Note: the PDK is modified. The flow below ran on ASAP7 with modified .lib files, in which the cells' delays, pin capacitances and power were randomly rescaled. The results are therefore not those of the original ASAP7. The other PDK files (.lef, .gds, wire RC) are unchanged.

<file path="src/rtl/fifo_sync_flags.sv">
// fifo_sync_flags
// Synchronous single-clock FIFO with registered pointers. It provides full,
// empty and threshold flags, an entry count, and one-cycle overflow and
// underflow error pulses.
//
// Build option:
//   FIFO_SYNC_FWFT_EN  defined   -> first-word fall-through. o_rdata shows the
//                                   head entry whenever the FIFO is not empty.
//                      undefined -> o_rdata is a register. It loads the head
//                                   entry on the edge that accepts a read.
//
// Parameters:
//   DATA_WIDTH  entry width in bits
//   ADDR_WIDTH  log2 of the storage depth
//   AF_THRESH   o_almost_full  is set when fill >= AF_THRESH
//   AE_THRESH   o_almost_empty is set when fill <= AE_THRESH
//
// Ports:
//   i_clk           clock; all state changes on the rising edge
//   i_rstn          asynchronous active-low reset
//   i_wr / i_wdata  write request and write data
//   i_rd            read request (in FWFT mode: pop / acknowledge)
//   o_rdata         read data
//   o_full/o_empty  FIFO full / FIFO empty
//   o_almost_full   fill >= AF_THRESH
//   o_almost_empty  fill <= AE_THRESH
//   o_fill          number of stored entries, 0 .. 2**ADDR_WIDTH
//   o_overflow      pulses for one cycle after a rejected write
//   o_underflow     pulses for one cycle after a rejected read
module fifo_sync_flags #(
  parameter int DATA_WIDTH = 8,
  parameter int ADDR_WIDTH = 4,
  parameter int AF_THRESH  = 2**ADDR_WIDTH - 2,
  parameter int AE_THRESH  = 2
) (
  input  logic                  i_clk,
  input  logic                  i_rstn,
  input  logic                  i_wr,
  input  logic [DATA_WIDTH-1:0] i_wdata,
  input  logic                  i_rd,
  output logic [DATA_WIDTH-1:0] o_rdata,
  output logic                  o_full,
  output logic                  o_empty,
  output logic                  o_almost_full,
  output logic                  o_almost_empty,
  output logic [ADDR_WIDTH:0]   o_fill,
  output logic                  o_overflow,
  output logic                  o_underflow
);

  localparam int PTR_W = ADDR_WIDTH + 1;
  localparam logic [PTR_W-1:0] AF_LVL = PTR_W'(AF_THRESH);
  localparam logic [PTR_W-1:0] AE_LVL = PTR_W'(AE_THRESH);

  // The pointers carry one extra wrap bit. This lets the logic tell a full
  // FIFO from an empty one when the address bits are equal.
  logic [PTR_W-1:0]      wptr;
  logic [PTR_W-1:0]      rptr;
  logic [DATA_WIDTH-1:0] mem [2**ADDR_WIDTH];
  logic                  wr_ok;
  logic                  rd_ok;

  // All flags come only from the registered pointers. Because of this, a
  // request affects the flags one cycle later and never through a
  // combinational path.
  assign o_empty        = (wptr == rptr);
  assign o_full         = (wptr[ADDR_WIDTH] != rptr[ADDR_WIDTH]) &&
                          (wptr[ADDR_WIDTH-1:0] == rptr[ADDR_WIDTH-1:0]);
  assign o_fill         = wptr - rptr;
  assign o_almost_full  = (o_fill >= AF_LVL);
  assign o_almost_empty = (o_fill <= AE_LVL);

  // The full and empty states are taken before this edge. So when the FIFO
  // is full, a read in the same cycle does not free space for the write.
  // When it is empty, a write in the same cycle does not supply data for
  // the read.
  assign wr_ok = i_wr && !o_full;
  assign rd_ok = i_rd && !o_empty;

  always_ff @(posedge i_clk or negedge i_rstn) begin
    if (!i_rstn) begin
      wptr        <= '0;
      rptr        <= '0;
      o_overflow  <= 1'b0;
      o_underflow <= 1'b0;
    end else begin
      if (wr_ok) wptr <= wptr + 1'b1;
      if (rd_ok) rptr <= rptr + 1'b1;
      o_overflow  <= i_wr && o_full;
      o_underflow <= i_rd && o_empty;
    end
  end

  // The storage array has no reset. Reset only clears the pointers, so old
  // contents can no longer be reached after reset.
  always_ff @(posedge i_clk) begin
    if (wr_ok) mem[wptr[ADDR_WIDTH-1:0]] <= i_wdata;
  end

`ifdef FIFO_SYNC_FWFT_EN
  // The output is forced to zero while the FIFO is empty. This keeps stale
  // or unwritten entries from ever appearing on o_rdata.
  assign o_rdata = o_empty ? '0 : mem[rptr[ADDR_WIDTH-1:0]];
`else
  always_ff @(posedge i_clk or negedge i_rstn) begin
    if (!i_rstn)    o_rdata <= '0;
    else if (rd_ok) o_rdata <= mem[rptr[ADDR_WIDTH-1:0]];
  end
`endif

endmodule

</file>
<file path="config.mk">
export PLATFORM = asap7
export DESIGN_NAME = fifo_sync_flags
export DESIGN_NICKNAME = d
export VERILOG_FILES = /design/src/rtl/fifo_sync_flags.sv
export SDC_FILE = /design/constraint.sdc
export NUM_CORES = 1
export LEC_CHECK = 0
export BUFFER_PORTS_ARGS = -buffer_cell BUFx2_ASAP7_75t_R
export CAP_MARGIN = 40
export CORE_AREA = 1 1 14.9 15.1
export CORNER = TC
export DETAILED_ROUTE_END_ITERATION = 12
export DIE_AREA = 0 0 15.9 16.1
export GPL_ROUTABILITY_DRIVEN = 0
export PLACE_DENSITY_LB_ADDON = 0.15
export SYNTH_ARGS = -nofsm -noshare
export SYNTH_HDL_FRONTEND = slang
export SYNTH_SLANG_ARGS = --single-unit
export TC_NLDM_LIB_FILES = /design/modified/asap7sc7p5t_AO_RVT_TT_nldm_211120.lib /design/modified/asap7sc7p5t_INVBUF_RVT_TT_nldm_220122.lib /design/modified/asap7sc7p5t_OA_RVT_TT_nldm_211120.lib /design/modified/asap7sc7p5t_SIMPLE_RVT_TT_nldm_211120.lib /design/modified/asap7sc7p5t_SEQ_RVT_TT_nldm_220123.lib
export TNS_END_PERCENT = 30
</file>
<file path="constraint.sdc">
# times in ps, capacitances in fF
create_clock -name i_clk -period 1360 [get_ports i_clk]
set_input_delay 408 -clock i_clk [delete_from_list [all_inputs] [get_ports i_clk]]
set_output_delay 408 -clock i_clk [all_outputs]
set_load 1 [all_outputs]
</file>
<file path="asap7_excerpts/config.mk">
# From asap7/config.mk (excerpt)
# A value set with ?= is a default, which the design's own settings replace.
export DONT_USE_CELLS          = *x1p*_ASAP7* *xp*_ASAP7*
export DONT_USE_CELLS          += SDF* ICG*
export IO_PLACER_H             ?= M4
export IO_PLACER_V             ?= M5
export MIN_ROUTING_LAYER       ?= M2
export MIN_CLK_ROUTING_LAYER   ?= M4
export MAX_ROUTING_LAYER       ?= M7
</file>
<file path="asap7_excerpts/tech.lef">
# From asap7/lef/asap7_tech_1x_201209.lef (excerpt)
LAYER M2
  TYPE ROUTING ;
  DIRECTION HORIZONTAL ;
  WIDTH 0.018 ;
  PITCH 0.045 0.036 ;
END M2
LAYER M3
  TYPE ROUTING ;
  DIRECTION VERTICAL ;
  PITCH 0.036 ;
  WIDTH 0.018 ;
END M3
LAYER M4
  TYPE ROUTING ;
  DIRECTION HORIZONTAL ;
  PITCH 0.048 ;
  WIDTH 0.024 ;
END M4
LAYER M5
  TYPE ROUTING ;
  DIRECTION VERTICAL ;
  PITCH 0.048 ;
  WIDTH 0.024 ;
END M5
LAYER M6
  TYPE ROUTING ;
  DIRECTION HORIZONTAL ;
  PITCH 0.064 ;
  WIDTH 0.032 ;
END M6
LAYER M7
  TYPE ROUTING ;
  DIRECTION VERTICAL ;
  PITCH 0.064 ;
  WIDTH 0.032 ;
  TYPE ROUTING ;
  DIRECTION VERTICAL ;
END M7
# From asap7/lef/asap7sc7p5t_28_R_1x_220121a.lef (excerpt)
SITE asap7sc7p5t
  CLASS CORE ;
  SIZE 0.054 BY 0.270 ;
END asap7sc7p5t
</file>
<file path="asap7_excerpts/setRC.tcl">
# From asap7/setRC.tcl (excerpt)
# kohm/um and fF/um, for estimates until the routed wires are extracted.
set_layer_rc -layer M2 -resistance 4.62311E-02 -capacitance 1.84542E-01
set_layer_rc -layer M3 -resistance 3.63251E-02 -capacitance 1.53955E-01
set_layer_rc -layer M4 -resistance 2.03083E-02 -capacitance 1.89434E-01
set_layer_rc -layer M5 -resistance 1.93005E-02 -capacitance 1.71593E-01
set_layer_rc -layer M6 -resistance 1.18619E-02 -capacitance 1.76146E-01
set_layer_rc -layer M7 -resistance 1.25311E-02 -capacitance 1.47030E-01
set_wire_rc -signal -resistance 3.23151E-02 -capacitance 1.73323E-01
set_wire_rc -clock -resistance 5.13971E-02 -capacitance 1.44549E-01
</file>
<file path="asap7_excerpts/modified/cells.lib">
/* modified .lib (not the original values) */
/* Excerpt of the modified library that the flow read. Cells: for some kinds of gate, the type with
   the most instances after synthesis of run 1. Some cells of the worst setup path after synthesis
   of run 1 are included. Some of that path's arcs have their delay table, with only the index
   points near the path's slews and loads. Where several tables fit an arc's edges, the slowest sets
   its delay; tables that set no delay on this path are left out. The other tables are samples, cut
   to their first index points. All files have the units and conditions of the first. Other cells,
   attributes and tables are omitted. */
/* /design/modified/asap7sc7p5t_AO_RVT_TT_nldm_211120.lib (modified) */
library (asap7sc7p5t_AO_RVT_TT_nldm_211120) {
  delay_model : table_lookup;
  capacitive_load_unit (1,ff);
  leakage_power_unit : "1pW";
  time_unit : "1ps";
  voltage_unit : "1V";
  input_threshold_pct_fall : 50;
  input_threshold_pct_rise : 50;
  nom_voltage : 0.7;
  output_threshold_pct_fall : 50;
  output_threshold_pct_rise : 50;
  slew_lower_threshold_pct_fall : 10;
  slew_lower_threshold_pct_rise : 10;
  slew_upper_threshold_pct_fall : 90;
  slew_upper_threshold_pct_rise : 90;
  lu_table_template (delay_template_7x7_x1) {
    variable_1 : input_net_transition;
    variable_2 : total_output_net_capacitance;
  }
  power_lut_template (power_template_7x7_x1) {
    variable_1 : input_transition_time;
    variable_2 : total_output_net_capacitance;
  }
  cell (AO21x1_ASAP7_75t_R) {
    area : 0.08748;
    leakage_power () {
      value : 88.5731;
    }
    pin (Y) {
      direction : output;
      function : "(A1 * A2) + (B)";
      max_capacitance : 46.08;
      timing () {
        related_pin : "B";
        timing_sense : positive_unate;
        timing_type : combinational;
        when : "(!A1 * A2)";
        cell_fall (delay_template_7x7_x1) {
          index_1 ("10, 20, 40");
          index_2 ("0.72, 1.44");
          values ( \
            "34.8523, 39.6736", \
            "38.8955, 43.6848", \
            "45.7279, 50.6787" \
          );
        }
      }
      internal_power () {
        related_pin : "B";
        when : "(!A1 * !A2)";
        rise_power (power_template_7x7_x1) {
          index_1 ("5, 10, 20");
          index_2 ("0.72, 1.44");
          values ( \
            "0.150597, 0.156638", \
            "0.144399, 0.150098", \
            "0.138326, 0.143129" \
          );
        }
      }
    }
    pin (A1) {
      direction : input;
      capacitance : 0.800676;
      rise_capacitance : 0.800676;
      fall_capacitance : 0.78837;
    }
    pin (A2) {
      direction : input;
      capacitance : 0.820829;
      rise_capacitance : 0.820829;
      fall_capacitance : 0.820238;
    }
    pin (B) {
      direction : input;
      capacitance : 0.821861;
      rise_capacitance : 0.812894;
      fall_capacitance : 0.821861;
    }
  }
}
/* /design/modified/asap7sc7p5t_INVBUF_RVT_TT_nldm_220122.lib (modified) */
library (asap7sc7p5t_INVBUF_RVT_TT_nldm_211120) {
  lu_table_template (delay_template_7x7_x1) {
    variable_1 : input_net_transition;
    variable_2 : total_output_net_capacitance;
  }
  cell (BUFx2_ASAP7_75t_R) {
    area : 0.0729;
    leakage_power () {
      value : 144.612;
    }
    pin (Y) {
      direction : output;
      function : "A";
      max_capacitance : 92.16;
    }
    pin (A) {
      direction : input;
      capacitance : 0.694563;
      rise_capacitance : 0.694563;
      fall_capacitance : 0.694499;
    }
  }
  cell (BUFx6f_ASAP7_75t_R) {
    area : 0.1458;
    pin (Y) {
      direction : output;
      function : "A";
      max_capacitance : 184.32;
      timing () {
        related_pin : "A";
        timing_sense : positive_unate;
        timing_type : combinational;
        cell_fall (delay_template_7x7_x1) {
          index_1 ("20, 40, 80");
          index_2 ("5.76, 11.52");
          values ( \
            "19.4875, 22.6148", \
            "24.5699, 27.8058", \
            "31.634, 35.005" \
          );
        }
      }
    }
    pin (A) {
      direction : input;
      capacitance : 1.56373;
      rise_capacitance : 1.5622;
      fall_capacitance : 1.56373;
    }
  }
  cell (INVx1_ASAP7_75t_R) {
    area : 0.04374;
    leakage_power () {
      value : 46.5545;
    }
    pin (Y) {
      direction : output;
      function : "!A";
      max_capacitance : 46.08;
      timing () {
        related_pin : "A";
        timing_sense : negative_unate;
        timing_type : combinational;
        cell_rise (delay_template_7x7_x1) {
          index_1 ("10, 20");
          index_2 ("1.44, 2.88");
          values ( \
            "12.1967, 18.1785", \
            "16.032, 22.2228" \
          );
        }
      }
    }
    pin (A) {
      direction : input;
      capacitance : 0.750113;
      rise_capacitance : 0.750113;
      fall_capacitance : 0.749773;
    }
  }
}
/* /design/modified/asap7sc7p5t_OA_RVT_TT_nldm_211120.lib (modified) */
library (asap7sc7p5t_OA_RVT_TT_nldm_211120) {
  lu_table_template (delay_template_7x7_x1) {
    variable_1 : input_net_transition;
    variable_2 : total_output_net_capacitance;
  }
  cell (OA211x2_ASAP7_75t_R) {
    area : 0.11664;
    leakage_power () {
      value : 147.355;
    }
    pin (Y) {
      direction : output;
      function : "(A1 * B * C) + (A2 * B * C)";
      max_capacitance : 92.16;
      timing () {
        related_pin : "A1";
        timing_sense : positive_unate;
        timing_type : combinational;
        cell_rise (delay_template_7x7_x1) {
          index_1 ("5, 10, 20");
          index_2 ("1.44, 2.88, 5.76");
          values ( \
            "23.4443, 27.1753, 33.4047", \
            "24.7, 28.4357, 34.6576", \
            "27.4582, 31.1804, 37.384" \
          );
        }
      }
    }
    pin (A1) {
      direction : input;
      capacitance : 0.649162;
      rise_capacitance : 0.642554;
      fall_capacitance : 0.649162;
    }
    pin (A2) {
      direction : input;
      capacitance : 0.687488;
      rise_capacitance : 0.687146;
      fall_capacitance : 0.687488;
    }
    pin (B) {
      direction : input;
      capacitance : 0.52377;
      rise_capacitance : 0.52377;
      fall_capacitance : 0.51544;
    }
    pin (C) {
      direction : input;
      capacitance : 0.537924;
      rise_capacitance : 0.537924;
      fall_capacitance : 0.526488;
    }
  }
}
/* /design/modified/asap7sc7p5t_SIMPLE_RVT_TT_nldm_211120.lib (modified) */
library (asap7sc7p5t_SIMPLE_RVT_TT_nldm_211120) {
  lu_table_template (delay_template_7x7_x1) {
    variable_1 : input_net_transition;
    variable_2 : total_output_net_capacitance;
  }
  power_lut_template (power_template_7x7_x1) {
    variable_1 : input_transition_time;
    variable_2 : total_output_net_capacitance;
  }
  cell (AND2x2_ASAP7_75t_R) {
    area : 0.08748;
    leakage_power () {
      value : 110.842;
    }
    pin (Y) {
      direction : output;
      function : "(A * B)";
      max_capacitance : 92.16;
      timing () {
        related_pin : "A";
        timing_sense : positive_unate;
        timing_type : combinational;
        cell_rise (delay_template_7x7_x1) {
          index_1 ("5, 10, 20");
          index_2 ("1.44, 2.88");
          values ( \
            "22.7611, 26.9582", \
            "24.1799, 28.3643", \
            "26.8839, 31.0612" \
          );
        }
      }
    }
    pin (A) {
      direction : input;
      capacitance : 0.618657;
      rise_capacitance : 0.618657;
      fall_capacitance : 0.601732;
    }
    pin (B) {
      direction : input;
      capacitance : 0.673692;
      rise_capacitance : 0.673312;
      fall_capacitance : 0.673692;
    }
  }
  cell (MAJx2_ASAP7_75t_R) {
    area : 0.13122;
    leakage_power () {
      value : 186.809;
    }
    pin (Y) {
      direction : output;
      function : "(A * B) + (A * C) + (B * C)";
      max_capacitance : 92.16;
      timing () {
        related_pin : "C";
        timing_sense : positive_unate;
        timing_type : combinational;
        when : "(A * !B)";
        cell_rise (delay_template_7x7_x1) {
          index_1 ("5, 10, 20, 40, 80");
          index_2 ("1.44, 2.88, 5.76");
          values ( \
            "19.5021, 22.675, 28.1401", \
            "20.7099, 23.8856, 29.3491", \
            "22.8562, 26.0131, 31.4712", \
            "26.4759, 29.6806, 35.1752", \
            "31.8632, 35.1571, 40.7287" \
          );
        }
      }
    }
    pin (A) {
      direction : input;
      capacitance : 0.621523;
      rise_capacitance : 0.621144;
      fall_capacitance : 0.621523;
    }
    pin (B) {
      direction : input;
      capacitance : 1.17282;
      rise_capacitance : 1.16352;
      fall_capacitance : 1.17282;
    }
    pin (C) {
      direction : input;
      capacitance : 0.99737;
      rise_capacitance : 0.99737;
      fall_capacitance : 0.996505;
    }
  }
  cell (NAND2x1_ASAP7_75t_R) {
    area : 0.08748;
    leakage_power () {
      value : 118.606;
    }
    pin (Y) {
      direction : output;
      function : "(!A) + (!B)";
      max_capacitance : 46.08;
      timing () {
        related_pin : "B";
        timing_sense : negative_unate;
        timing_type : combinational;
        cell_fall (delay_template_7x7_x1) {
          index_1 ("20, 40");
          index_2 ("1.44, 2.88");
          values ( \
            "16.386, 22.1821", \
            "21.124, 28.9589" \
          );
        }
      }
    }
    pin (A) {
      direction : input;
      capacitance : 1.41596;
      rise_capacitance : 1.41596;
      fall_capacitance : 1.36418;
    }
    pin (B) {
      direction : input;
      capacitance : 1.41617;
      rise_capacitance : 1.41405;
      fall_capacitance : 1.41617;
    }
  }
  cell (NOR2x1_ASAP7_75t_R) {
    area : 0.08748;
    leakage_power () {
      value : 64.8296;
    }
    pin (Y) {
      direction : output;
      function : "(!A * !B)";
      max_capacitance : 46.08;
      timing () {
        related_pin : "A";
        timing_sense : negative_unate;
        timing_type : combinational;
        cell_rise (delay_template_7x7_x1) {
          index_1 ("5, 10");
          index_2 ("0.72, 1.44, 2.88");
          values ( \
            "15.2887, 19.9104, 29.0153", \
            "17.7655, 22.4238, 31.576" \
          );
        }
      }
      internal_power () {
        related_pin : "B";
        rise_power (power_template_7x7_x1) {
          index_1 ("5, 10, 20");
          index_2 ("0.72, 1.44");
          values ( \
            "0.303348, 0.309293", \
            "0.293731, 0.302878", \
            "0.287127, 0.292002" \
          );
        }
      }
    }
    pin (A) {
      direction : input;
      capacitance : 1.17159;
      rise_capacitance : 1.12758;
      fall_capacitance : 1.17159;
    }
    pin (B) {
      direction : input;
      capacitance : 1.1901;
      rise_capacitance : 1.1901;
      fall_capacitance : 1.18721;
    }
  }
  cell (OR4x1_ASAP7_75t_R) {
    area : 0.10206;
    leakage_power () {
      value : 119.028;
    }
    pin (Y) {
      direction : output;
      function : "(A) + (B) + (C) + (D)";
      max_capacitance : 46.08;
      timing () {
        related_pin : "A";
        timing_sense : positive_unate;
        timing_type : combinational;
        cell_rise (delay_template_7x7_x1) {
          index_1 ("5, 10");
          index_2 ("0.72, 1.44");
          values ( \
            "19.7049, 24.1808", \
            "22.1794, 26.6342" \
          );
        }
      }
    }
    pin (A) {
      direction : input;
      capacitance : 0.709448;
      rise_capacitance : 0.709448;
      fall_capacitance : 0.705073;
    }
    pin (B) {
      direction : input;
      capacitance : 0.656707;
      rise_capacitance : 0.643878;
      fall_capacitance : 0.656707;
    }
    pin (C) {
      direction : input;
      capacitance : 0.651855;
      rise_capacitance : 0.639065;
      fall_capacitance : 0.651855;
    }
    pin (D) {
      direction : input;
      capacitance : 0.675006;
      rise_capacitance : 0.660202;
      fall_capacitance : 0.675006;
    }
  }
  cell (TIEHIx1_ASAP7_75t_R) {
    area : 0.04374;
    leakage_power () {
      value : 0.806686;
    }
    pin (H) {
      direction : output;
      function : "1";
    }
  }
  cell (XNOR2x2_ASAP7_75t_R) {
    area : 0.16038;
    leakage_power () {
      value : 191.595;
    }
    pin (Y) {
      direction : output;
      function : "(A * B) + (!A * !B)";
      max_capacitance : 92.16;
      timing () {
        related_pin : "B";
        timing_sense : negative_unate;
        timing_type : combinational;
        when : "!A";
        cell_fall (delay_template_7x7_x1) {
          index_1 ("5, 10, 20");
          index_2 ("2.88, 5.76");
          values ( \
            "34.3833, 39.7898", \
            "35.7026, 41.114", \
            "38.1135, 43.5177" \
          );
        }
      }
    }
    pin (A) {
      direction : input;
      capacitance : 1.14773;
      rise_capacitance : 1.1427;
      fall_capacitance : 1.14773;
    }
    pin (B) {
      direction : input;
      capacitance : 1.10961;
      rise_capacitance : 1.10961;
      fall_capacitance : 0.986209;
    }
  }
}
/* /design/modified/asap7sc7p5t_SEQ_RVT_TT_nldm_220123.lib (modified) */
library (asap7sc7p5t_SEQ_RVT_TT_nldm_220123) {
  lu_table_template (delay_template_7x7) {
    variable_1 : input_net_transition;
    variable_2 : total_output_net_capacitance;
  }
  power_lut_template (passive_power_template_7x1) {
    variable_1 : input_transition_time;
  }
  cell (DFFASRHQNx1_ASAP7_75t_R) {
    area : 0.37908;
    pin (QN) {
      direction : output;
      function : "IQN";
      max_capacitance : 46.08;
      timing () {
        related_pin : "CLK";
        timing_sense : non_unate;
        timing_type : rising_edge;
        cell_fall (delay_template_7x7) {
          index_1 ("5, 10");
          index_2 ("0.72, 1.44, 2.88, 5.76");
          values ( \
            "63.3027, 70.3409, 81.3315, 97.5808", \
            "65.3736, 72.4281, 83.4239, 99.6731" \
          );
        }
      }
    }
    pin (CLK) {
      direction : input;
      capacitance : 0.499931;
      rise_capacitance : 0.499931;
      fall_capacitance : 0.497984;
    }
    pin (D) {
      direction : input;
      capacitance : 0.606613;
      rise_capacitance : 0.606613;
      fall_capacitance : 0.603455;
    }
    pin (RESETN) {
      direction : input;
      capacitance : 0.798973;
      rise_capacitance : 0.798973;
      fall_capacitance : 0.79631;
    }
    pin (SETN) {
      direction : input;
      capacitance : 1.16581;
      rise_capacitance : 1.16342;
      fall_capacitance : 1.16581;
    }
    ff (IQN,IQNN) {
      clear : "!SETN";
      clocked_on : "CLK";
      next_state : "!D";
      preset : "!RESETN";
    }
  }
  cell (DFFHQNx1_ASAP7_75t_R) {
    area : 0.2916;
    leakage_power () {
      value : 158.519;
    }
    pin (QN) {
      direction : output;
      function : "IQN";
      max_capacitance : 46.08;
    }
    pin (CLK) {
      direction : input;
      capacitance : 0.512715;
      rise_capacitance : 0.512424;
      fall_capacitance : 0.512715;
      internal_power () {
        when : "(!D * !QN)";
        fall_power (passive_power_template_7x1) {
          index_1 ("5, 10, 20");
          values ( \
            "0.906662, 0.90124, 0.891919" \
          );
        }
      }
    }
    pin (D) {
      direction : input;
      capacitance : 0.603528;
      rise_capacitance : 0.603528;
      fall_capacitance : 0.600162;
    }
    ff (IQN,IQNN) {
      clocked_on : "CLK";
      next_state : "!D";
    }
  }
}
</file>
(results with the modified .lib)
# == Yosys cells after proc, flatten, opt, wreduce, memory -nomap -nowiden ==
# Memory sizes are Yosys's and may differ from the RTL's. A register that Yosys moved wholly into a read port is not among the register bits.
# Index checks and enable logic that the tools add are counted.
# word_totals
rom_bits,0
ram_bits,128
wordCells,23
latch_bits,0
ff_bits,12
n_memories,1
# classes
n_reduce_logical,8
n_addsub,3
mul,0
eq_ne,3
n_shift,0
magnitude_cmp,2
n_bitwise,0
n_mux,2
n_div,0
# mem_list
name,depth,width,read_ports,rd_ports_with_merged_regs,write_ports,line_no,text
mem,16,8,1,1,1,59,logic [DATA_WIDTH-1:0] mem [2**ADDR_WIDTH];
# ops
cell,count
$add A5 B1 Y5 const B,2
$eq A5 B5 Y1,1
$ge A5 B4 Y1 const B,1
$le A5 B2 Y1 const B,1
$logic_and A1 B1 Y1,5
$sub A5 B5 Y5,1
$eq A4 B4 Y1,1
$logic_not A1 Y1,3
$mux W1,2
$ne A1 B1 Y1,1

# == Logic depth before layout (Yosys ltp) ==
# Gate-level depths: netlist of run 1.
# depth
depth_word,6
mapped_depth,11
ltp_nobuf,7

# == Worst setup path after synthesis of run 1 ==
# Ideal clock, no wire load.
# synth_path
path_type,reg-to-output
startpoint,register rptr[0]
endpoint,output o_almost_full
t_required_ps,952.0
path_buffers,2
setup_slack_ps,626.3
path_stages_with_launch,10
arrival_ps,325.7
cell_sequence,DFFASRHQNx1 BUFx6f INVx1 BUFx2 NAND2x1 FAx1 MAJx2 MAJx2 XNOR2x2 AO21x1
# synth_between
elab_chain_len,2
# synth_lines
element,line_no,text
"start, declared",58,logic [PTR_W-1:0] rptr;
"start signal, assigned",88,if (rd_ok) rptr <= rptr + 1'b1;
$sub A5 B5 Y5,69,assign o_fill = wptr - rptr;
net o_fill[4],46,"output logic [ADDR_WIDTH:0] o_fill,"
$ge A5 B4 Y1,70,assign o_almost_full = (o_fill >= AF_LVL);
"end, declared",44,"output logic o_almost_full,"
# The timed path passes the listed nets, and every way through them passes these cells.

# == Worst setup path in the final report of run 1 ==
# layout_path
startpoint,register rptr[0]
endpoint,output o_almost_empty
# layout_between
elab_chain_len,2
# layout_lines
element,line_no,text
$sub A5 B5 Y5,69,
$le A5 B2 Y1,71,assign o_almost_empty = (o_fill <= AE_LVL);
"end, declared",45,"output logic o_almost_empty,"
# Every way passes these cells.

# == Use of the excerpt's cells after synthesis of run 1 ==
# synth_cell_usage
lib_cell,count,total_area_um2
DFFHQNx1,128,37.325
NOR2x1,114,9.973
AO21x1,105,9.185
INVx1,74,3.237
NAND2x1,60,5.249
OA211x2,50,5.832
BUFx2,33,2.406
AND2x2,23,2.012
DFFASRHQNx1,20,7.582
BUFx6f,16,2.333
XNOR2x2,15,2.406
OR4x1,11,1.123
MAJx2,4,0.525
TIEHIx1,1,0.044
other types (26),147,18.371
all cells,801,107.600

# == Worst setup path after synthesis of run 1, arc by arc ==
# Ideal clock, no wire load.
# synth_path_start
path_type,reg-to-output
launch_clock_arrival_ps,0.0
# synth_arcs
lib_cell,pins,edge_in_out,in_slew_ps,fanout,load_fF,cell_delay_ps
DFFASRHQNx1,CLK->QN,rise->fall,0.0,1,1.56,69.2
BUFx6f,A->Y,fall->fall,34.7,10,7.84,24.4
INVx1,A->Y,fall->rise,11.9,3,2.08,15.6
BUFx2,A->Y,rise->rise,22.3,10,9.99,33.7
NAND2x1,B->Y,rise->fall,39.2,2,2.55,26.9
FAx1,CI->CON,fall->rise,32.3,2,2.14,32.8
MAJx2,C->Y,rise->rise,51.6,1,1.00,27.1
MAJx2,C->Y,rise->rise,10.4,1,1.11,20.1
XNOR2x2,B->Y,rise->fall,10.1,3,3.32,36.5
AO21x1,B->Y,fall->fall,16.7,1,1.00,39.4
# synth_capture
arrival_ps,325.7
t_required_ps,952.0
setup_slack_ps,626.3

(results with the modified .lib)
==> tab_implementation.tex, run 1 <==
\begin{tabular}{lr}
\hline
Metric & Value \\
\hline
\multicolumn{2}{l}{\textbf{Synth}} \\
\quad Top-count cell post-synth & DFFHQNx1 \\
\quad Netlist cell types & 40 \\
\quad Netlist area before placement & 108 um2 \\
\quad Synth Area per Inst & 0.134 um2 \\
\quad Most common library cells after synthesis & 128 x DFFHQNx1, 114 x NOR2x1, 105 x AO21x1, 74 x INVx1, 60 x NAND2x1 \\
\quad Number of instances in the synthesized netlist & 801 \\
\quad Post-synth top area share & 34.7\% \\
\quad Flip-flop and latch count after synthesis & 148 \\
\quad Async set-reset flop share out of synthesis & 13.5\% \\
\quad Largest area contributor in the synthesized netlist & DFFHQNx1 \\
\quad Synth area leaders & DFFHQNx1 35\%, NOR2x1 9.3\%, AO21x1 8.5\% \\
\quad Yosys warning count & 1 \\
\quad Leading register cell type out of synthesis & DFFHQNx1 \\
\quad Share of the yosys chip area belonging to registers & 41.7\% \\
\multicolumn{2}{l}{\textbf{Flow run}} \\
\quad Max Cap Viol & 0 \\
\multicolumn{2}{l}{\textbf{Cells and area}} \\
\quad Net count of the finished layout & 820 \\
\quad Layout cell share with drive strength beyond 1 & 30.5\% \\
\quad Synth-to-layout area growth & 4.09\% \\
\quad Fill cell instance count of the final layout & 995 \\
\quad ANT cells & 0 \\
\quad Final core area utilization & 58.8\% \\
\multicolumn{2}{l}{\textbf{STA}} \\
\quad Final Max Tran Viols & 0 \\
\quad Worst Hold Slack & 77.3 ps \\
\quad Time the worst path needs with I/O delays and setup & 1001 ps \\
\quad Hold violation count in the final report & 0 \\
\quad RSZ-0062 raised after global routing & no \\
\quad Slew at the pin with the worst max-slew slack & 249 ps \\
\quad Share of the clock period used by the worst path & 73.6\% \\
\quad Final total negative setup slack & 0 ps \\
\quad Maximum clock frequency & 999 MHz \\
\quad Largest clock skew in the final design & 5.64 ps \\
\quad Max-Slew Margin vs Limit & 22.1\% \\
\quad Count of final setup violators & 0 \\
\quad Worst path setup slack after routing & 359 ps \\
\multicolumn{2}{l}{\textbf{Routing}} \\
\quad Number of vias in the routed layout & 6650 \\
\quad Detailed-route DRC error count & 0 \\
\quad Number of nets still failing antenna checks after routing & 0 \\
\quad Number of vias per cell after detailed routing & 7.21 \\
\quad DRT Pass-1 Iters & 6 \\
\quad Drt wl/cell & 2.15 um \\
\quad DRC marker count from the first detailed-route iteration & 189 \\
\quad Total routed wirelength & 1.98 mm \\
\multicolumn{2}{l}{\textbf{Floorplanning}} \\
\quad DIE WIDTH & 15.9 um \\
\quad Die Footprint & 256 um2 \\
\quad Boundary Pins & 31 \\
\quad Die Y & 16.1 um \\
\quad Starting Density & 56.5\% \\
\quad Std cell rows & 51 \\
\quad Placeable core area & 190 um2 \\
\multicolumn{2}{l}{\textbf{Pwr}} \\
\quad Worst voltage drop across the vdd grid & 2.45 mV \\
\quad Pleak & 70.0 nW \\
\quad P per Cell Area & 9860 nW/um2 \\
\multicolumn{2}{l}{\textbf{Worst setup path}} \\
\quad Largest stage delay on the critical path & 110 ps \\
\quad Slowest CP cell & INVx2 \\
\quad Worst EP arrival & 593 ps \\
\quad R2R cell count & 7 \\
\quad Critical path capture point type & output port \\
\quad Cells along the critical path & BUFx6f, INVx2, NAND2x1, FAx1, INVx1, AO21x1, NOR3x1, BUFx2 \\
\quad Critical Path Source Type & flop \\
\quad Start of the worst register-to-register path & wptr[0] \\
\quad Critical setup path kind & reg2out \\
\quad Worst flop-to-flop path endpoint & mem[3][3] \\
\quad Required time at the worst-slack endpoint & 952 ps \\
\quad FF-to-FF setup slack & 808 ps \\
\quad Highest net fanout along the worst path & 73 \\
\multicolumn{2}{l}{\textbf{CTS}} \\
\quad Gates resized, CTS repair & 0 \\
\quad Clock slew at reported path FFs & 14 ps \\
\quad Number of sinks driven by the clock tree & 148 \\
\quad Number of buffers on the longest clock path & 2 \\
\quad TritonCTS clock tree & built \\
\quad Hold-fix buffer count after cts & 0 \\
\quad \# H-tree levels & 4 \\
\quad Root buf cell & BUFx4 \\
\quad Post-CTS Setup Bufs & 0 \\
\quad TritonCTS Buffers & 17 \\
\quad Latest clock arrival within the worst-skew pair & 76 ps \\
\multicolumn{2}{l}{\textbf{Worst hold path}} \\
\quad Hold EP & mem[9][1] \\
\quad Worst hold-check path type & reg2reg \\
\quad Startpoint of the tightest hold check path & mem[9][1] \\
\quad Cell depth of the worst hold path & 2 \\
\multicolumn{2}{l}{\textbf{Global route}} \\
\quad Maximum number of pins on one net before global-route repair & 74 \\
\quad Remaining Overflow, GRT & 0 \\
\quad Wire length of the first global-routing pass & 3.11 mm \\
\quad Total GRT Usage & 9.66\% \\
\quad Vias in the first global route & 6128 \\
\multicolumn{2}{l}{\textbf{Placement}} \\
\quad DP Wirelength & 1.32 mm \\
\quad Setup Slack @ Placement & 449 ps \\
\quad Buffers on Ports & 30 \\
\multicolumn{2}{l}{\textbf{Run status}} \\
\quad Result of the run & complete, no violations \\
\hline
\end{tabular}
==> flip-flops by register name, indices dropped and copies added (netlist names) <==
signal	flops
o_overflow	1
rptr	5
mem	128
o_underflow	1
o_rdata	8
wptr	5
==> layout by cell type, fill, tap and decap left out, types with 12 or more instances in the layout <==
cell type    instances
AND2x2              23
AND3x1              12
AO21x1             105
AO21x2              46
BUFx10              17
BUFx2               32
DFFASRHQNx1         20
DFFHQNx1           128
INVx1               73
NAND2x1             60
NOR2x1             114
NOR2x2              18
OA211x2             50
TIEHIx1             20
XNOR2x2             15
==> per-layer routing <==
layer | track usage, % | vias to the layer above | wire length, um
M1 | - | 2623 | -
M2 | 23.3 | 3658 | 794
M3 | 19.3 | 338 | 978
M4 | 2.46 | 31 | 180
M5 | 1.96 | 0 | 27
M6 | 0 | 0 | 0
M7 | 0 | - | 0
==> worst max-delay path: cells and delay by family (launching register included) <==
kind                       cells  cell delay (ps)
adders and majority gates      1               72
buffers and inverters          4              208
AOI/OAI and AO/OA              1               40
and+or+nand+nor                2              102
DFF                            1               73
==> per-stage QoR <==
stage                     std cells  area (um2)  total power, mW
after floorplan                 820         108            0.920
after global placement          890         106            0.953
after detailed placement        890         106            0.959
after CTS                       922         112             1.11
after global routing            922         112             1.13
final                           922         112             1.10
==> how the worst max path moves through the flow <==
stage | start | to | slack, ps | cells past startpoint
after floorplan | rptr[0] | o_almost_full | 626 | 9
final | rptr[0] | o_almost_empty | 359 | 8
after global placement | rptr[0] | o_almost_empty | 453 | 8
after global routing | rptr[0] | o_almost_empty | 346 | 8
after CTS | rptr[0] | o_almost_empty | 368 | 8
after detailed placement | rptr[0] | o_almost_empty | 449 | 8
==> power by group <==
| part | internal [mW] | leakage, nW | switching, mW | total (mW) |
|---|---|---|---|---|
| clock | 0.0928 | 9.49 | 0.0575 | 0.150 |
| sequential | 0.401 | 22.8 | 0.0687 | 0.470 |
| combinational | 0.282 | 37.7 | 0.202 | 0.485 |
| total | 0.776 | 70.0 | 0.329 | 1.10 |
==> cell type report <==
type                            count  area (um2)  area share, %
Multi-Input combinational cell    511        51.2           45.7
Sequential cell                   148        44.9           40.1
Clock buffer                       27        5.67           5.06
Inverter                           75        3.32           2.97
Tap cell                          102        2.97           2.66
Timing Repair Buffer               34        2.65           2.37
Tie cell                           20       0.875          0.781
Clock inverter                      5       0.437          0.391
==> kinds of logic after synthesis <==
family,Yosys count,share of synthesized area (%)
simple gates,265,23.4
compound gates,221,20.5
flops,148,41.7
buf+inv,141,10.7
xor+xnor,20,2.99
fa+ha+maj,5,0.678
other cells,1,0.0407
Note: power is estimated with default switching activity, not from simulation.
==> run 2: changes to the inputs <==
--- a/config.mk
+++ b/config.mk
@@ -7,10 +7,10 @@
 export LEC_CHECK = 0
 export BUFFER_PORTS_ARGS = -buffer_cell BUFx2_ASAP7_75t_R
 export CAP_MARGIN = 40
-export CORE_AREA = 1 1 14.9 15.1
+export CORE_AREA = 1 1 15 15.2
 export CORNER = TC
 export DETAILED_ROUTE_END_ITERATION = 12
-export DIE_AREA = 0 0 15.9 16.1
+export DIE_AREA = 0 0 16 16.2
 export GPL_ROUTABILITY_DRIVEN = 0
 export PLACE_DENSITY_LB_ADDON = 0.15
 export SYNTH_ARGS = -nofsm -noshare
==> constraint.sdc (replaced) <==
# times in ps, capacitances in fF
create_clock -name i_clk -period 860 [get_ports i_clk]
set_input_delay 258 -clock i_clk [delete_from_list [all_inputs] [get_ports i_clk]]
set_output_delay 258 -clock i_clk [all_outputs]
set_load 1 [all_outputs]
(results with the modified .lib)
==> run 2 against run 1 <==
Net effect: via count is 0.74% higher; global-route usage is 0.057 points lower; hold slack better by 1.1 ps; first-iteration DRC count is 6.3% higher; clock power is 55% higher; setup slack worse by 230 ps; routed wire length is 1.8% higher; sequential power is 59% higher; combinational power is 58% higher; critical path depth is 2 lower; power is 58% higher; largest power group unchanged; highest routed layer unchanged.
==> tab_implementation.tex, run 2 (same netlist as run 1, synthesis figures left out) <==
\begin{tabular}{lr}
\hline
Metric & Value \\
\hline
\multicolumn{2}{l}{\textbf{Routing}} \\
\quad Drt wl/cell & 2.18 um \\
\quad Number of vias in the routed layout & 6699 \\
\quad Total routed wirelength & 2.02 mm \\
\quad Number of vias per cell after detailed routing & 7.23 \\
\quad Number of nets still failing antenna checks after routing & 0 \\
\quad DRT Pass-1 Iters & 3 \\
\quad DRC marker count from the first detailed-route iteration & 201 \\
\quad Detailed-route DRC error count & 0 \\
\multicolumn{2}{l}{\textbf{STA}} \\
\quad Slew at the pin with the worst max-slew slack & 249 ps \\
\quad Hold violation count in the final report & 0 \\
\quad Share of the clock period used by the worst path & 84.8\% \\
\quad RSZ-0062 raised after global routing & no \\
\quad Max-Slew Margin vs Limit & 22.2\% \\
\quad Count of final setup violators & 0 \\
\quad Largest clock skew in the final design & 6.32 ps \\
\quad Maximum clock frequency & 1370 MHz \\
\quad Final Max Tran Viols & 0 \\
\quad Time the worst path needs with I/O delays and setup & 729 ps \\
\quad Final total negative setup slack & 0 ps \\
\multicolumn{2}{l}{\textbf{CTS}} \\
\quad Post-CTS Setup Bufs & 0 \\
\quad Latest clock arrival within the worst-skew pair & 77 ps \\
\quad TritonCTS clock tree & built \\
\quad Root buf cell & BUFx4 \\
\quad Hold-fix buffer count after cts & 0 \\
\quad Gates resized, CTS repair & 0 \\
\quad Number of buffers on the longest clock path & 2 \\
\quad Clock slew at reported path FFs & 14 ps \\
\quad \# H-tree levels & 4 \\
\quad TritonCTS Buffers & 17 \\
\quad Number of sinks driven by the clock tree & 148 \\
\multicolumn{2}{l}{\textbf{Global route}} \\
\quad Remaining Overflow, GRT & 0 \\
\quad Vias in the first global route & 6116 \\
\quad Total GRT Usage & 9.60\% \\
\quad Maximum number of pins on one net before global-route repair & 70 \\
\quad Wire length of the first global-routing pass & 3.16 mm \\
\multicolumn{2}{l}{\textbf{Cells and area}} \\
\quad ANT cells & 0 \\
\quad Most common library cell in the layout ignoring fill and taps & DFFHQNx1 \\
\quad Final core area utilization & 57.2\% \\
\quad Net count of the finished layout & 822 \\
\quad Synth-to-layout area growth & 4.04\% \\
\quad Area of all placed cells without fillers & 112 um2 \\
\quad Flip-flop count of the largest register after layout & 128 \\
\quad Fill cell instance count of the final layout & 1016 \\
\quad Leading cell types in the layout, fill and taps excluded & 128 x DFFHQNx1, 114 x NOR2x1, 105 x AO21x1 \\
\quad Layout cell share with drive strength beyond 1 & 30.7\% \\
\multicolumn{2}{l}{\textbf{Worst setup path}} \\
\quad Kind of cell adding the most delay to the critical path & flip-flops \\
\quad Largest stage delay on the critical path & 131 ps \\
\quad Highest net fanout along the worst path & 11 \\
\quad Cells along the critical path & NAND2x1, FAx1, INVx1, AO21x1, NOR3x1, BUFx2 \\
\quad Combined buffer and inverter count along the critical path & 2 \\
\quad Required time at the worst-slack endpoint & 602 ps \\
\quad Worst EP arrival & 471 ps \\
\quad Slowest CP cell & DFFASRHQNx1 \\
\quad Critical path capture point type & output port \\
\quad Critical Path Source Type & flop \\
\quad Critical setup path kind & reg2out \\
\multicolumn{2}{l}{\textbf{Floorplanning}} \\
\quad Starting Density & 55.0\% \\
\quad DIE WIDTH & 16 um \\
\quad Die Footprint & 259 um2 \\
\quad Std cell rows & 52 \\
\quad Placeable core area & 196 um2 \\
\quad Die Y & 16.2 um \\
\quad Boundary Pins & 31 \\
\multicolumn{2}{l}{\textbf{Worst hold path}} \\
\quad Worst hold-check path type & reg2reg \\
\multicolumn{2}{l}{\textbf{Placement}} \\
\quad Buffers on Ports & 30 \\
\quad Area after detailed placement & 106 um2 \\
\quad DP Wirelength & 1.37 mm \\
\multicolumn{2}{l}{\textbf{Pwr}} \\
\quad Pleak & 69.6 nW \\
\quad Worst voltage drop across the vdd grid & 3.77 mV \\
\quad P per Cell Area & 15600 nW/um2 \\
\multicolumn{2}{l}{\textbf{Flow run}} \\
\quad Max Cap Viol & 0 \\
\multicolumn{2}{l}{\textbf{Run status}} \\
\quad Result of the run & complete, no violations \\
\hline
\end{tabular}
[run 2: cell type report]
cell class,count,area [um2],area share (%)
multi-input combinational,511,51.2,45.7
inverter,75,3.32,2.97
tie,20,0.875,0.781
sequential,148,44.9,40.1
timing repair buffer,36,2.77,2.47
clock buffer,22,5.00,4.47
clock inverter,10,0.875,0.781
tap,104,3.03,2.71
[run 2: stage by stage]
step	setup slack (ps)	total power [mW]	hold WS (ps)	std cells
floorplan	276	1.45	74.9	820
global placement	225	1.51	76.7	894
detailed placement	212	1.52	77.3	894
CTS	130	1.74	78.0	926
global route	112	1.79	80.5	926
finish	131	1.74	78.4	926
[run 2: final timing paths]
| kind | cells after the start | slack [ps] | from | endpoint |
|---|---|---|---|---|
| setup / recovery | 6 | 131 | wptr[0] | o_almost_empty |
| hold / removal | 2 | 78 | mem[9][1] | mem[9][1] |
| setup reg to reg | 7 | 305 | rptr[1] | mem[3][2] |
| hold reg to reg | 2 | 78 | mem[9][1] | mem[9][1] |
| max in group asynchronous | 1 | 649 | i_rstn | rptr[0] |
| min in group asynchronous | 1 | 181 | i_rstn | o_rdata[4] |
[run 2: metal layers]
layer | vias up | part of all wire [%] | GRT usage (%) | wire length, um
M1 | 2627 | - | - | -
M2 | 3689 | 41 | 23.0 | 818
M3 | 343 | 48 | 19.3 | 978
M4 | 40 | 9.4 | 2.61 | 189
M5 | 0 | 1.5 | 1.71 | 31
M6 | 0 | 0 | 0 | 0
M7 | - | 0 | 0 | 0
[run 2: tightest hold or removal path: stages (launching register included)]
cell	delay (ps)
DFFHQNx1	59
INVx1	14
OA21x2	22
[run 2: where the power goes]
| group | total (mW) | switching [mW] | internal [mW] |
|---|---|---|---|
| logic | 0.764 | 0.317 | 0.447 |
| registers | 0.746 | 0.113 | 0.633 |
| clock network | 0.232 | 0.0955 | 0.136 |
==> run 3: changes to the inputs <==
--- a/config.mk
+++ b/config.mk
@@ -5,12 +5,13 @@
 export SDC_FILE = /design/constraint.sdc
 export NUM_CORES = 1
 export LEC_CHECK = 0
+export ABC_AREA = 1
 export BUFFER_PORTS_ARGS = -buffer_cell BUFx2_ASAP7_75t_R
 export CAP_MARGIN = 40
-export CORE_AREA = 1 1 15 15.2
+export CORE_AREA = 1 1 15.8 16
 export CORNER = TC
 export DETAILED_ROUTE_END_ITERATION = 12
-export DIE_AREA = 0 0 16 16.2
+export DIE_AREA = 0 0 16.8 17
 export GPL_ROUTABILITY_DRIVEN = 0
 export PLACE_DENSITY_LB_ADDON = 0.15
 export SYNTH_ARGS = -nofsm -noshare
==> constraint.sdc (replaced) <==
# times in ps, capacitances in fF
create_clock -name i_clk -period 610 [get_ports i_clk]
set_input_delay 183 -clock i_clk [delete_from_list [all_inputs] [get_ports i_clk]]
set_output_delay 183 -clock i_clk [all_outputs]
set_load 1 [all_outputs]
(results with the modified .lib)
==> run 3 against run 2 <==
Net effect: utilization is 2.1 points higher; register-to-register slack worse by 180 ps; global-route usage is 1.4 points higher; cell count is 17% higher; critical endpoint unchanged; highest routed layer unchanged.
==> tab_implementation.tex, run 3 <==
\begin{tabular}{lr}
\hline
Metric & Value \\
\hline
\multicolumn{2}{l}{\textbf{STA}} \\
\quad RSZ-0062 raised after global routing & no \\
\quad Largest clock skew in the final design & 11.1 ps \\
\quad Hold violation count in the final report & 0 \\
\quad Slew at the pin with the worst max-slew slack & 287 ps \\
\quad Final Max Tran Viols & 0 \\
\quad Share of the clock period used by the worst path & 95.0\% \\
\quad Time the worst path needs with I/O delays and setup & 580 ps \\
\quad Count of final setup violators & 0 \\
\quad Final total negative setup slack & 0 ps \\
\quad Max-Slew Margin vs Limit & 10.2\% \\
\quad Maximum clock frequency & 1730 MHz \\
\multicolumn{2}{l}{\textbf{Floorplanning}} \\
\quad Die Y & 17 um \\
\quad Die Footprint & 286 um2 \\
\quad Std cell rows & 55 \\
\quad DIE WIDTH & 16.8 um \\
\quad Placeable core area & 219 um2 \\
\quad Starting Density & 55.2\% \\
\quad Boundary Pins & 31 \\
\multicolumn{2}{l}{\textbf{CTS}} \\
\quad \# H-tree levels & 4 \\
\quad Latest clock arrival within the worst-skew pair & 82 ps \\
\quad Gates resized, CTS repair & 0 \\
\quad Number of buffers on the longest clock path & 2 \\
\quad Hold-fix buffer count after cts & 0 \\
\quad Root buf cell & BUFx4 \\
\quad Number of sinks driven by the clock tree & 148 \\
\quad TritonCTS Buffers & 17 \\
\quad Clock slew at reported path FFs & 14 ps \\
\quad Post-CTS Setup Bufs & 0 \\
\quad TritonCTS clock tree & built \\
\multicolumn{2}{l}{\textbf{Routing}} \\
\quad Drt wl/cell & 2.29 um \\
\quad DRC marker count from the first detailed-route iteration & 129 \\
\quad Number of vias in the routed layout & 7949 \\
\quad Total routed wirelength & 2.50 mm \\
\quad Number of vias per cell after detailed routing & 7.31 \\
\quad Detailed-route DRC error count & 0 \\
\quad DRT Pass-1 Iters & 5 \\
\quad Number of nets still failing antenna checks after routing & 0 \\
\multicolumn{2}{l}{\textbf{Worst setup path}} \\
\quad Critical Path Source Type & flop \\
\quad Highest net fanout along the worst path & 6 \\
\quad Cells along the critical path & AND2x2, INVx1, FAx1, INVx1, AOI21x1, AND3x1, BUFx2 \\
\quad Slowest CP cell & DFFASRHQNx1 \\
\quad Cell type with the highest occurrence count on the critical path & INVx1 \\
\quad Critical setup path kind & reg2out \\
\quad Worst EP arrival & 397 ps \\
\quad Critical path capture point type & output port \\
\quad Combined buffer and inverter count along the critical path & 3 \\
\quad Largest stage delay on the critical path & 103 ps \\
\quad Required time at the worst-slack endpoint & 427 ps \\
\quad Kind of cell adding the most delay to the critical path & flip-flops \\
\multicolumn{2}{l}{\textbf{Pwr}} \\
\quad Pleak & 84.3 nW \\
\quad Worst voltage drop across the vdd grid & 6.61 mV \\
\quad P per Cell Area & 20100 nW/um2 \\
\multicolumn{2}{l}{\textbf{Cells and area}} \\
\quad Leading cell types in the layout, fill and taps excluded & 325 x OAI21x1, 161 x INVx1, 128 x DFFHQNx1 \\
\quad Final standard cell count with taps included and fillers excluded & 1088 \\
\quad Net count of the finished layout & 978 \\
\quad Layout cell share with drive strength beyond 1 & 24.6\% \\
\quad Flip-flop count of the largest register after layout & 128 \\
\quad Synth-to-layout area growth & 7.41\% \\
\quad Most common library cell in the layout ignoring fill and taps & OAI21x1 \\
\quad ANT cells & 0 \\
\quad Fill cell instance count of the final layout & 1218 \\
\multicolumn{2}{l}{\textbf{Global route}} \\
\quad Total GRT Usage & 11.0\% \\
\quad Wire length of the first global-routing pass & 3.86 mm \\
\quad Vias in the first global route & 7120 \\
\quad Remaining Overflow, GRT & 0 \\
\quad Maximum number of pins on one net before global-route repair & 78 \\
\multicolumn{2}{l}{\textbf{Worst hold path}} \\
\quad Worst hold-check path type & reg2reg \\
\multicolumn{2}{l}{\textbf{Placement}} \\
\quad Placed Cells incl. Taps & 1056 \\
\quad DP Wirelength & 1.67 mm \\
\quad Buffers on Ports & 30 \\
\multicolumn{2}{l}{\textbf{Synth}} \\
\quad Share of the yosys chip area belonging to registers & 37.2\% \\
\quad Flip-flop and latch count after synthesis & 148 \\
\quad Share of the synthesized netlist area taken by xor and xnor gates & 2.14\% \\
\quad Synthesized-area fraction occupied by and/or/nand/nor cells & 10.8\% \\
\quad Most common library cells after synthesis & 325 x OAI21x1, 166 x INVx1, 128 x DFFHQNx1, 64 x AND2x2, 50 x BUFx2 \\
\quad Netlist cell types & 31 \\
\quad Largest family of logic cells by synthesized area & compound AO/OA/AOI/OAI gates \\
\quad Netlist area before placement & 121 um2 \\
\quad Largest area contributor in the synthesized netlist & OAI21x1 \\
\quad Top-count cell post-synth & OAI21x1 \\
\quad Post-synth top area share & 31.4\% \\
\quad Leading register cell type out of synthesis & DFFHQNx1 \\
\quad Compound-gate portion of the synthesized area & 39.1\% \\
\quad Number of instances in the synthesized netlist & 933 \\
\quad Async set-reset flop share out of synthesis & 13.5\% \\
\quad Synth area leaders & OAI21x1 31\%, DFFHQNx1 31\%, DFFASRHQNx1 6.3\% \\
\quad Synth Area per Inst & 0.130 um2 \\
\quad Area share of fa/ha/maj cells after synthesis & 0.277\% \\
\quad Yosys warning count & 1 \\
\multicolumn{2}{l}{\textbf{Flow run}} \\
\quad Max Cap Viol & 0 \\
\multicolumn{2}{l}{\textbf{Run status}} \\
\quad Result of the run & complete, no violations \\
\hline
\end{tabular}
[run 3: layer usage]
metal / vias up / routed length [um] / GRT usage [%]
M7: - / 0 / 0
M6: 0 / 0 / 0
M5: 0 / 33 / 1.72
M4: 40 / 229 / 3.15
M3: 364 / 1250 / 22.6
M2: 4466 / 984 / 25.7
M1: 3079 / - / -
[run 3: kinds of logic (layout without fill, tap and decap cells)]
logic type | Yosys count | in the layout
AOI/OAI and AO/OA | 405 | 405
buffers and inverters | 231 | 257
DFF | 148 | 148
and+or+nand+nor | 130 | 130
xor gates and xnor gates | 16 | 16
adders and majority gates | 2 | 2
other | 1 | 20
[run 3: cell type report]
cell class	count	area (um2)	area share [%]
clock buffer	24	4.86	3.74
clock inverter	8	0.671	0.517
inverter	169	7.52	5.80
multi-input combinational	553	63.1	48.6
sequential	148	44.9	34.6
tap	110	3.21	2.47
tie	20	0.875	0.674
timing repair buffer	56	4.64	3.57
[run 3: worst min-delay path: cells and delay by family, from the launching register on]
family                 cells  cell delay [ps]
AO/OA/AOI/OAI              2               15
flip-flops                 1               58
buffers and inverters      1               14
[run 3: per-stage QoR]
step | instance area, um2 | setup WS (ps) | util (%) | hold slack (ps) | total power, mW
after CTS | 130 | 35.5 | 59.3 | 72.1 | 2.61
after floorplan | 122 | 104 | - | 70.9 | 2.17
after global routing | 130 | 17.4 | 59.3 | 75.1 | 2.67
after global placement | 124 | 121 | 56.8 | 71.7 | 2.30
final | 130 | 30.4 | 59.3 | 71.8 | 2.61
after detailed placement | 124 | 117 | 56.8 | 72.1 | 2.31
[run 3: final timing paths]
| check | startpoint | end | slack (ps) | depth (start not counted) |
|---|---|---|---|---|
| min in group asynchronous | i_rstn | o_rdata[0] | 100 | 1 |
| max reg2reg | rptr[0] | wptr[2] | 125 | 8 |
| max | wptr[0] | o_almost_empty | 30 | 7 |
| min reg2reg | mem[10][3] | mem[10][3] | 72 | 3 |
| min | mem[10][3] | mem[10][3] | 72 | 3 |
| max in group asynchronous | i_rstn | o_rdata[2] | 476 | 1 |
[run 3: report_power, final]
group	total (mW)	switching (mW)	internal, mW
Clock	0.313	0.133	0.180
Sequential	0.915	0.0797	0.836
Combinational	1.38	0.816	0.566
